[config.mk]
export PLATFORM = asap7
export DESIGN_NAME = layer_mem_arbiter_flat
export DESIGN_NICKNAME = d
export VERILOG_FILES = /design/src/rtl/conv_mem_pkg.sv /design/src/rtl/layer_mem_arbiter_if.sv /design/src/rtl/rr_arbiter.sv /design/src/rtl/layer_mem_arbiter.sv /design/src/flat_wrapper.sv
export SDC_FILE = /design/constraint.sdc
export NUM_CORES = 1
export LEC_CHECK = 0
export BUFFER_PORTS_ARGS = -buffer_cell BUFx4_ASAP7_75t_R
export CAP_MARGIN = 15
export CORE_MARGIN = 2
export CORE_UTILIZATION = 49
export CORNER = TC
export CTS_CLUSTER_SIZE = 28
export DETAILED_ROUTE_END_ITERATION = 16
export PLACE_DENSITY = 0.82
export SKIP_CTS_REPAIR_TIMING = 1
export SYNTH_ARGS = -nofsm -noshare
export SYNTH_HDL_FRONTEND = slang
export SYNTH_HIERARCHICAL = 1
export SYNTH_MINIMUM_KEEP_SIZE = 0
export SYNTH_SLANG_ARGS = --single-unit
[constraint.sdc]
# times in ps, capacitances in fF
create_clock -name clk -period 404 [get_ports clk]
set_clock_uncertainty 20 [all_clocks]
set_input_delay 80.8 -clock clk [delete_from_list [all_inputs] [get_ports clk]]
set_output_delay 80.8 -clock clk [all_outputs]
set_load 2 [all_outputs]
[src/rtl/conv_mem_pkg.sv]
// Shared constants and FSM encoding for the layer-memory arbiter.
// The LOCKED state only exists when LMA_LOCK_EN is defined.
package conv_mem_pkg;

    localparam logic [2:0] CSEL_NONE  = 3'd0;
    localparam logic [2:0] CSEL_L0_K0 = 3'd1;
    localparam logic [2:0] CSEL_L1_K0 = 3'd3;

    localparam int LMA_AW = 12;
    localparam int LMA_DW = 20;

    typedef enum logic [1:0] {
        IDLE,
        ISSUE
`ifdef LMA_LOCK_EN
        , LOCKED
`endif
    } arb_state_e;

endpackage

[src/rtl/layer_mem_arbiter_if.sv]
// Requester command bus plus the shared layer-memory port.
// The arbiter uses the slave view; requesters and memory use the master view.
interface layer_mem_arbiter_if #(
    parameter int NREQ = 3,
    parameter int AW   = conv_mem_pkg::LMA_AW,
    parameter int DW   = conv_mem_pkg::LMA_DW,
    parameter int SW   = 3
);
    logic [NREQ-1:0]    req;
    logic [NREQ-1:0]    we;
    logic [NREQ*SW-1:0] sel;
    logic [NREQ*AW-1:0] addr;
    logic [NREQ*DW-1:0] wdata;
    logic [NREQ-1:0]    lock;
    logic [NREQ-1:0]    gnt;
    logic [NREQ-1:0]    rvalid;
    logic [DW-1:0]      rdata;
    logic               cwr;
    logic               crd;
    logic [SW-1:0]      csel;
    logic [AW-1:0]      caddr_wr;
    logic [DW-1:0]      cdata_wr;
    logic [AW-1:0]      caddr_rd;
    logic [DW-1:0]      cdata_rd;

    modport slave (
        input  req, we, sel, addr, wdata, lock, cdata_rd,
        output gnt, rvalid, rdata, cwr, crd, csel, caddr_wr, cdata_wr, caddr_rd
    );

    modport master (
        output req, we, sel, addr, wdata, lock, cdata_rd,
        input  gnt, rvalid, rdata, cwr, crd, csel, caddr_wr, cdata_wr, caddr_rd
    );
endinterface

[src/rtl/rr_arbiter.sv]
// Combinational round-robin pick: first eligible requester after ptr_i, with wraparound.
module rr_arbiter #(
    parameter int NREQ = 3,
    parameter int PW   = $clog2(NREQ)
) (
    input  logic [NREQ-1:0] eligible_i,
    input  logic [PW-1:0]   ptr_i,
    output logic [NREQ-1:0] winner_o,
    output logic            valid_o
);
    always_comb begin
        winner_o = '0;
        valid_o  = 1'b0;
        for (int k = 1; k <= NREQ; k++) begin
            for (int j = 0; j < NREQ; j++) begin
                if (!valid_o && eligible_i[j] && (j == (int'(ptr_i) + k) % NREQ)) begin
                    winner_o[j] = 1'b1;
                    valid_o     = 1'b1;
                end
            end
        end
    end
endmodule

[src/rtl/layer_mem_arbiter.sv]
// Round-robin arbiter sharing the layer-memory port among NREQ requesters.
// Define LMA_LOCK_EN to let a requester keep ownership across commands via lock.
module layer_mem_arbiter #(
    parameter int NREQ = 3,
    parameter int AW   = conv_mem_pkg::LMA_AW,
    parameter int DW   = conv_mem_pkg::LMA_DW,
    parameter int SW   = 3
) (
    input logic                clk,
    input logic                reset,
    layer_mem_arbiter_if.slave bus
);
    import conv_mem_pkg::*;

    localparam int PW = $clog2(NREQ);

    arb_state_e      state_q, state_d;
    logic [PW-1:0]   ptr_q, ptr_d;
    logic [NREQ-1:0] gnt_q, rtag_q, elig, win_oh;
    logic            win_vld, cmd_on, we_q, we_d, crd_w;
    logic [SW-1:0]   csel_q, csel_d;
    logic [AW-1:0]   caddr_wr_q, caddr_wr_d, caddr_rd_q, caddr_rd_d;
    logic [DW-1:0]   cdata_wr_q, cdata_wr_d, rdata_q;

`ifdef LMA_LOCK_EN
    logic [NREQ-1:0] own_oh;
    logic            lock_hold, win_lock;

    // The pointer parks on the owner while locked, so it doubles as the owner id.
    always_comb begin
        own_oh = '0;
        for (int j = 0; j < NREQ; j++) own_oh[j] = (ptr_q == PW'(j));
    end
    assign lock_hold = |(own_oh & bus.req & bus.lock);
    assign win_lock  = |(win_oh & bus.lock);
`else
    logic unused_lock;
    assign unused_lock = ^bus.lock;
`endif

    rr_arbiter #(.NREQ(NREQ), .PW(PW)) u_rr (
        .eligible_i (elig),
        .ptr_i      (ptr_q),
        .winner_o   (win_oh),
        .valid_o    (win_vld)
    );

    always_ff @(posedge clk or posedge reset) begin
        if (reset) state_q <= IDLE;
        else       state_q <= state_d;
    end

    always_comb begin
        state_d = win_vld ? ISSUE : IDLE;
`ifdef LMA_LOCK_EN
        if (state_q == LOCKED && lock_hold) state_d = LOCKED;
        else if (win_vld && win_lock)       state_d = LOCKED;
`endif
    end

    // A requester granted last cycle is masked, giving the 1-command-per-2-cycles limit.
    always_comb begin
        elig   = bus.req & ~gnt_q;
        cmd_on = 1'b0;
        case (state_q)
            ISSUE: cmd_on = 1'b1;
`ifdef LMA_LOCK_EN
            LOCKED: begin
                cmd_on = |gnt_q;
                if (lock_hold) elig = own_oh & bus.req & ~gnt_q;
            end
`endif
            default: cmd_on = 1'b0;
        endcase
    end

    always_comb begin
        ptr_d      = ptr_q;
        we_d       = we_q;
        csel_d     = csel_q;
        caddr_wr_d = caddr_wr_q;
        cdata_wr_d = cdata_wr_q;
        caddr_rd_d = caddr_rd_q;
        for (int j = 0; j < NREQ; j++) begin
            if (win_oh[j]) begin
                ptr_d  = PW'(j);
                we_d   = bus.we[j];
                csel_d = bus.sel[j*SW +: SW];
                if (bus.we[j]) begin
                    caddr_wr_d = bus.addr[j*AW +: AW];
                    cdata_wr_d = bus.wdata[j*DW +: DW];
                end else begin
                    caddr_rd_d = bus.addr[j*AW +: AW];
                end
            end
        end
    end

    // Command stage: winner registered onto the memory bus; read-tag stage one cycle behind.
    always_ff @(posedge clk or posedge reset) begin
        if (reset) begin
            gnt_q      <= '0;
            ptr_q      <= PW'(NREQ - 1);
            we_q       <= 1'b0;
            csel_q     <= '0;
            caddr_wr_q <= '0;
            cdata_wr_q <= '0;
            caddr_rd_q <= '0;
            rtag_q     <= '0;
            rdata_q    <= '0;
        end else begin
            gnt_q      <= win_oh;
            ptr_q      <= ptr_d;
            we_q       <= we_d;
            csel_q     <= csel_d;
            caddr_wr_q <= caddr_wr_d;
            cdata_wr_q <= cdata_wr_d;
            caddr_rd_q <= caddr_rd_d;
            rtag_q     <= crd_w ? gnt_q : '0;
            if (crd_w) rdata_q <= bus.cdata_rd;
        end
    end

    assign crd_w        = cmd_on & ~we_q;
    assign bus.gnt      = gnt_q;
    assign bus.cwr      = cmd_on & we_q;
    assign bus.crd      = crd_w;
    assign bus.csel     = cmd_on ? csel_q : SW'(CSEL_NONE);
    assign bus.caddr_wr = caddr_wr_q;
    assign bus.cdata_wr = cdata_wr_q;
    assign bus.caddr_rd = caddr_rd_q;
    assign bus.rvalid   = rtag_q;
    assign bus.rdata    = rdata_q;

endmodule

[src/flat_wrapper.sv]
// flat-port wrapper written by rule: the top's interface ports become plain ports
module layer_mem_arbiter_flat import conv_mem_pkg::*;
#(
    parameter int NREQ = 3,
    parameter int AW   = conv_mem_pkg::LMA_AW,
    parameter int DW   = conv_mem_pkg::LMA_DW,
    parameter int SW   = 3
)
  (clk, reset, bus_req, bus_we, bus_sel, bus_addr, bus_wdata, bus_lock, bus_cdata_rd, bus_gnt, bus_rvalid, bus_rdata, bus_cwr, bus_crd, bus_csel, bus_caddr_wr, bus_cdata_wr, bus_caddr_rd);
  layer_mem_arbiter_if #(.NREQ(NREQ), .AW(AW), .DW(DW), .SW(SW)) bus_i ();
  input logic clk;
  input logic reset;
  input wire logic [$bits(bus_i.req)-1:0] bus_req;
  input wire logic [$bits(bus_i.we)-1:0] bus_we;
  input wire logic [$bits(bus_i.sel)-1:0] bus_sel;
  input wire logic [$bits(bus_i.addr)-1:0] bus_addr;
  input wire logic [$bits(bus_i.wdata)-1:0] bus_wdata;
  input wire logic [$bits(bus_i.lock)-1:0] bus_lock;
  input wire logic [$bits(bus_i.cdata_rd)-1:0] bus_cdata_rd;
  output wire logic [$bits(bus_i.gnt)-1:0] bus_gnt;
  output wire logic [$bits(bus_i.rvalid)-1:0] bus_rvalid;
  output wire logic [$bits(bus_i.rdata)-1:0] bus_rdata;
  output wire logic [$bits(bus_i.cwr)-1:0] bus_cwr;
  output wire logic [$bits(bus_i.crd)-1:0] bus_crd;
  output wire logic [$bits(bus_i.csel)-1:0] bus_csel;
  output wire logic [$bits(bus_i.caddr_wr)-1:0] bus_caddr_wr;
  output wire logic [$bits(bus_i.cdata_wr)-1:0] bus_cdata_wr;
  output wire logic [$bits(bus_i.caddr_rd)-1:0] bus_caddr_rd;
  assign bus_i.req = bus_req;
  assign bus_i.we = bus_we;
  assign bus_i.sel = bus_sel;
  assign bus_i.addr = bus_addr;
  assign bus_i.wdata = bus_wdata;
  assign bus_i.lock = bus_lock;
  assign bus_i.cdata_rd = bus_cdata_rd;
  assign bus_gnt = bus_i.gnt;
  assign bus_rvalid = bus_i.rvalid;
  assign bus_rdata = bus_i.rdata;
  assign bus_cwr = bus_i.cwr;
  assign bus_crd = bus_i.crd;
  assign bus_csel = bus_i.csel;
  assign bus_caddr_wr = bus_i.caddr_wr;
  assign bus_cdata_wr = bus_i.cdata_wr;
  assign bus_caddr_rd = bus_i.caddr_rd;
  layer_mem_arbiter #(.NREQ(NREQ), .AW(AW), .DW(DW), .SW(SW)) u_core (.clk(clk), .reset(reset), .bus(bus_i));
endmodule
Yosys cells after proc, flatten, opt, wreduce, memory -nomap -nowiden
Cells that the tools add are included.
{ "totals": {"reg_bits": 77, "out_inout_bits": 75} }
{ "classes": {"n_reduce_logical": 29, "n_eq_ne": 7, "bitwise_logic": 5, "add_sub_neg": 3, "n_div": 3, "muxes": 48} }
{ "ops": {"columns": ["cell", "n"], "rows": [
  ["2-to-1 mux 12 bit", 12],
  ["2-to-1 mux 20 bit", 6],
  ["equality test 2 x 32 -> 1 bit, first input constant", 3],
  ["equality test 3 x 32 -> 1 bit, first input constant", 3],
  ["zero test 32 bit", 3],
  ["remainder unit 32 x 3 -> 32 bit, second input constant", 3],
  ["2-to-1 mux 1 bit", 22],
  ["logical AND 1 bit", 17],
  ["2-to-1 mux 3 bit", 5],
  ["zero test 1 bit", 8],
  ["adder 2 x 2 -> 3 bit, second input constant", 2],
  ["2-to-1 mux 2 bit", 3],
  ["adder 2 x 1 -> 3 bit, second input constant", 1],
  ["AND 3 bit", 1],
  ["inverter 3 bit", 1],
  ["nonzero test 3 bit", 1],
  ["AND 1 bit", 2],
  ["equality test 1 bit, second input constant", 1],
  ["inverter 1 bit", 1]
]} }

Depth between registers and ports, before layout
{ "logic_depth": {"ltp_word": 38, "ltp_mapped": 10} }

Modules after synthesis
The synthesis kept the hierarchy.
{ "modules_own_cells": {"columns": ["mod", "cells_per_inst", "area_per_inst_um2", "seq_area_each_um2", "n_inst"], "rows": [
  ["layer_mem_arbiter", 409, 60.113, 29.189, 1],
  ["rr_arbiter", 13, 1.312, 0.000, 1]
]} }

Worst setup path after synthesis
Ideal clock, no wire load.
{ "synth_path": {"kind": "input to register", "start": "input bus_req[0]", "end": "register u_core.caddr_wr_q[0], in the netlist u_core/bus.caddr_wr[0]", "setup_ps": 18.9, "arrival_time_ps": 303.1, "setup_slack_ps": 62.1, "stages": 9, "path_cell_list": "AND2x2 > OA21x2 > AOI211x1 > BUFx6f > AND2x4 > AO21x2 > NOR2x2 > BUFx6f > AO22x2"} }
{ "synth_lines": {"columns": ["item", "line_no", "source"], "rows": [
  ["start, declared", "flat_wrapper.sv:13", "input wire logic [$bits(bus_i.req)-1:0] bus_req;"],
  ["AND 3 bit *", "layer_mem_arbiter.sv:63", "elig = bus.req & ~gnt_q;"],
  ["logical AND 1 bit", "rr_arbiter.sv:16", "if (!valid_o && eligible_i[j] && (j == (int'(ptr_i) + k) % NREQ)) begin"],
  ["2-to-1 mux 1 bit", "rr_arbiter.sv:16", null],
  ["zero test 1 bit", "rr_arbiter.sv:16", null],
  ["logical AND 1 bit (2 in series)", "rr_arbiter.sv:16", null],
  ["2-to-1 mux 1 bit", "rr_arbiter.sv:16", null],
  ["zero test 1 bit", "rr_arbiter.sv:16", null],
  ["logical AND 1 bit (2 in series)", "rr_arbiter.sv:16", null],
  ["(+16 left out)", null, null],
  ["2-to-1 mux 1 bit", "rr_arbiter.sv:16", null],
  ["zero test 1 bit", "rr_arbiter.sv:16", null],
  ["logical AND 1 bit (2 in series)", "rr_arbiter.sv:16", null],
  ["2-to-1 mux 1 bit *", "rr_arbiter.sv:16", null],
  ["via u_core.win_oh[1]", "layer_mem_arbiter.sv:19", "logic [NREQ-1:0] gnt_q, rtag_q, elig, win_oh;"],
  ["2-to-1 mux 12 bit *", "layer_mem_arbiter.sv:85", "if (win_oh[j]) begin"],
  ["2-to-1 mux 12 bit", "layer_mem_arbiter.sv:89", "if (bus.we[j]) begin"],
  ["2-to-1 mux 12 bit *", "layer_mem_arbiter.sv:85", null],
  ["end signal, assigned", "layer_mem_arbiter.sv:116", "caddr_wr_q <= caddr_wr_d;"],
  ["end, declared", "layer_mem_arbiter.sv:22", "logic [AW-1:0] caddr_wr_q, caddr_wr_d, caddr_rd_q, caddr_rd_d;"]
]} }
Mark *: on every way through the listed nets, which the timed path passes. The rest lies on a longest branch.
A chain may end at the register's enable or synchronous reset.

Worst setup path in the final report
{ "layout_path": {"start": "register u_core.gnt_q[0], in the netlist u_core/bus.gnt[0]", "end": "register u_core.caddr_wr_q[5], in the netlist u_core/bus.caddr_wr[5]"} }
{ "layout_lines": {"columns": ["item", "line_no", "source"], "rows": [
  ["start, declared", "layer_mem_arbiter.sv:19", null],
  ["start signal, assigned", "layer_mem_arbiter.sv:112", "gnt_q <= win_oh;"],
  ["inverter 3 bit *", "layer_mem_arbiter.sv:63", null],
  ["AND 3 bit *", "layer_mem_arbiter.sv:63", null],
  ["via u_core.elig[0]", "layer_mem_arbiter.sv:19", null],
  ["logical AND 1 bit", "rr_arbiter.sv:16", null],
  ["2-to-1 mux 1 bit", "rr_arbiter.sv:16", null],
  ["zero test 1 bit", "rr_arbiter.sv:16", null],
  ["logical AND 1 bit (2 in series)", "rr_arbiter.sv:16", null],
  ["2-to-1 mux 1 bit", "rr_arbiter.sv:16", null],
  ["(+19 left out)", null, null],
  ["2-to-1 mux 1 bit", "rr_arbiter.sv:16", null],
  ["zero test 1 bit", "rr_arbiter.sv:16", null],
  ["logical AND 1 bit (2 in series)", "rr_arbiter.sv:16", null],
  ["2-to-1 mux 1 bit *", "rr_arbiter.sv:16", null],
  ["via u_core.win_oh[1]", "layer_mem_arbiter.sv:19", null],
  ["2-to-1 mux 12 bit *", "layer_mem_arbiter.sv:85", null],
  ["2-to-1 mux 12 bit", "layer_mem_arbiter.sv:89", null],
  ["2-to-1 mux 12 bit *", "layer_mem_arbiter.sv:85", null]
]} }
Marks and branches as above.

==> impl_metrics.env <==
export IMPL_core_um2=120
export IMPL_path_class="flip-flop to flip-flop"
export IMPL_via_count=5465
export IMPL_cp_required_ps=430
export IMPL_yosysWarningCount=34
export IMPL_finalCriticalPeriod_ps=349
export IMPL_fin_nets=838
export IMPL_synth_distinct_cells=30
export IMPL_synth_area_top_cells="DFFASRHQNx1 (48%), AO221x1 (9.5%), AO22x2 (7.4%)"
export IMPL_synth_top_area_cell="DFFASRHQNx1"
export IMPL_dr_pass1_iters=4
export IMPL_antenna_left=0
export IMPL_cts_num_sinks=77
export IMPL_drt_total_wl_um=1940
export IMPL_clock_latency_ps=64
export IMPL_status="complete, no violations"
export IMPL_worstHoldPathType="input pin to flip-flop"
export IMPL_grt_setup_unrepaired="no"
export IMPL_ys_top_cells_by_count="INVx1 (81), DFFASRHQNx1 (77), AO221x1 (40), OR2x2 (33), AO22x2 (31)"
export IMPL_cp_arrival_ps=376
export IMPL_drcViolationCount=0
export IMPL_finalSetupViolCount=0
export IMPL_synth_top_area_share_pct=47.5
export IMPL_die_y_um=15.2
export IMPL_ys_flop_type="DFFASRHQNx1"
export IMPL_place_inst=771
export IMPL_crit_fanout=18
export IMPL_finalWorstSetupSlack_ps=54.5
export IMPL_ys_seq_area_share_pct=47.5
export IMPL_cts_tree="done"
export IMPL_avgSynthCellArea_um2=0.146
export IMPL_vias_per_cell=6.94
export IMPL_numCtsBuffers=9
export IMPL_worst_hold_slack_ps=20.7
export IMPL_period_share_pct=86.5
export IMPL_routedWlPerCell_um=2.46
export IMPL_cap_violations=0
export IMPL_syn_to_final_growth_pct=44.6
export IMPL_tns_ps=0
export IMPL_tightest_slew_ps=162
export IMPL_syn_inst=422
export IMPL_netlist_area_um2=61.4
export IMPL_htreeDepth=3
export IMPL_rows=40
export IMPL_grt_pass1_vias=5199
export IMPL_portBuffers=207
export IMPL_cp_end_kind="flip-flop"
export IMPL_synth_most_common_cell="INVx1"
export IMPL_grt_util_all_layers_pct=9.94
export IMPL_synth_seq_cells=77
export IMPL_die_area_um2=231
export IMPL_dpl_hpwl_um=1530
export IMPL_place_congestion=0.576
export IMPL_clock_fmax_mhz=2860
export IMPL_die_x_um=15.2
export IMPL_clk_path_buf_depth=2
export IMPL_grt_pass1_wl_um=2870
export IMPL_pre_cts_slack_ps=24.1
export IMPL_gr_total_overflow=0
export IMPL_grt_max_degree=36
export IMPL_initial_core_util_pct=51.1
export IMPL_cellLeakagePower_nw=66.5
export IMPL_drive_gt1_share_pct=49.4
export IMPL_drtIter0Drc=163
export IMPL_antenna_cells=0
export IMPL_final_max_slew_viol_count=0
export IMPL_pin_count=211
export IMPL_finalHoldViolCount=0
export IMPL_layoutNonFillerInstCount=787
export IMPL_ir_drop_mv=8.71
export IMPL_max_slew_margin_pct=49.3
export IMPL_start_kind="flip-flop"
export IMPL_async_flop_share_pct=100
export IMPL_path_clk_slew_ps=25
export IMPL_p_per_area_mw_per_mm2=15200
export IMPL_root_buffer="BUFx4"
==> worst paths after layout <==
check                                       start                      to  slack, ps  cells past startpoint
hold reg to reg            u_core/bus.caddr_wr[5]  u_core/bus.caddr_wr[5]         49                      2
min in group asynchronous                   reset    u_core/bus.rdata[13]         32                      2
max in group asynchronous                   reset  u_core/bus.cdata_wr[3]        227                      3
hold / removal                         bus_sel[7]        u_core/csel_q[1]         21                      2
setup reg to reg                u_core/bus.gnt[0]  u_core/bus.caddr_wr[5]         55                      8
setup / recovery                u_core/bus.gnt[0]  u_core/bus.caddr_wr[5]         55                      8
==> per-stage QoR <==
step,util [%],cell area [µm²],total power [mW]
2_1_floorplan,-,64.7,0.938
3_3_place_gp,72.6,87.2,1.21
3_5_place_dp,72.6,87.2,1.22
4_1_cts,74.0,88.9,1.36
5_1_grt,74.0,88.9,1.40
6_report,74.0,88.9,1.35
==> final cells by class <==
class / count / area (µm²)
timing repair buffer: 223 / 22.7
tap: 80 / 2.33
tie: 77 / 3.37
inverter: 86 / 3.85
clock inverter: 3 / 0.219
clock buffer: 13 / 1.44
multi-input combinational: 228 / 25.7
fill: 602 / 31.3
sequential: 77 / 29.2
==> where the power goes <==
part	internal (mW)	total [mW]	switching [mW]
logic	0.423	0.775	0.352
clock network	0.0664	0.144	0.0780
registers	0.391	0.435	0.0437
==> cells by family after synthesis <==
logic type	share of synthesized area [%]
AOI/OAI and AO/OA	30.2
buffers and inverters	10.5
DFF	47.5
other	0.0712
and+or+nand+nor	11.7
==> worst max-delay path, stage by stage, from the launching register on <==
cell and delay (ps):
DFFASRHQNx1 63, AND2x2 29, OA21x2 25, AOI211x1 36
INVx2 27, OA211x2 34, BUFx3 33, AO221x2 38
AO22x2 22
==> per-layer routing <==
layer | global-route usage, % | routed length, µm | vias up
M2 | 18.9 | 565 | 2807
M7 | 0 | 0 | -
M1 | - | - | 1952
M5 | 7.46 | 239 | 2
M6 | 0 | 0 | 0
M3 | 18.4 | 855 | 536
M4 | 4.76 | 278 | 168
==> cells in the final DEF (no fill, tap or decap), drive strengths merged <==
cell type	n
AO32	4
OA22	2
BUF	236
OR3	17
NAND2	7
DFFASRHQN	77
OA211	3
OR2	33
OA21	23
NOR2	6
AOI211	1
AND3	6
OAI21	2
AND4	3
AO21	29
AND2	8
AOI221	1
INV	89
AO22	42
TIEHI	77
AO221	41
==> sequential cells by signal, summed over array words and instances, names as in the netlist <==
signal,flops
u_core/bus.cdata_wr,20
u_core/bus.rdata,20
u_core/bus.caddr_rd,12
u_core/bus.caddr_wr,12
u_core/bus.gnt,3
u_core/bus.rvalid,3
u_core/csel_q,3
u_core/ptr_q,2
u_core/state_q,1
u_core/we_q,1
No activity file was read; power rests on OpenSTA's default activity.
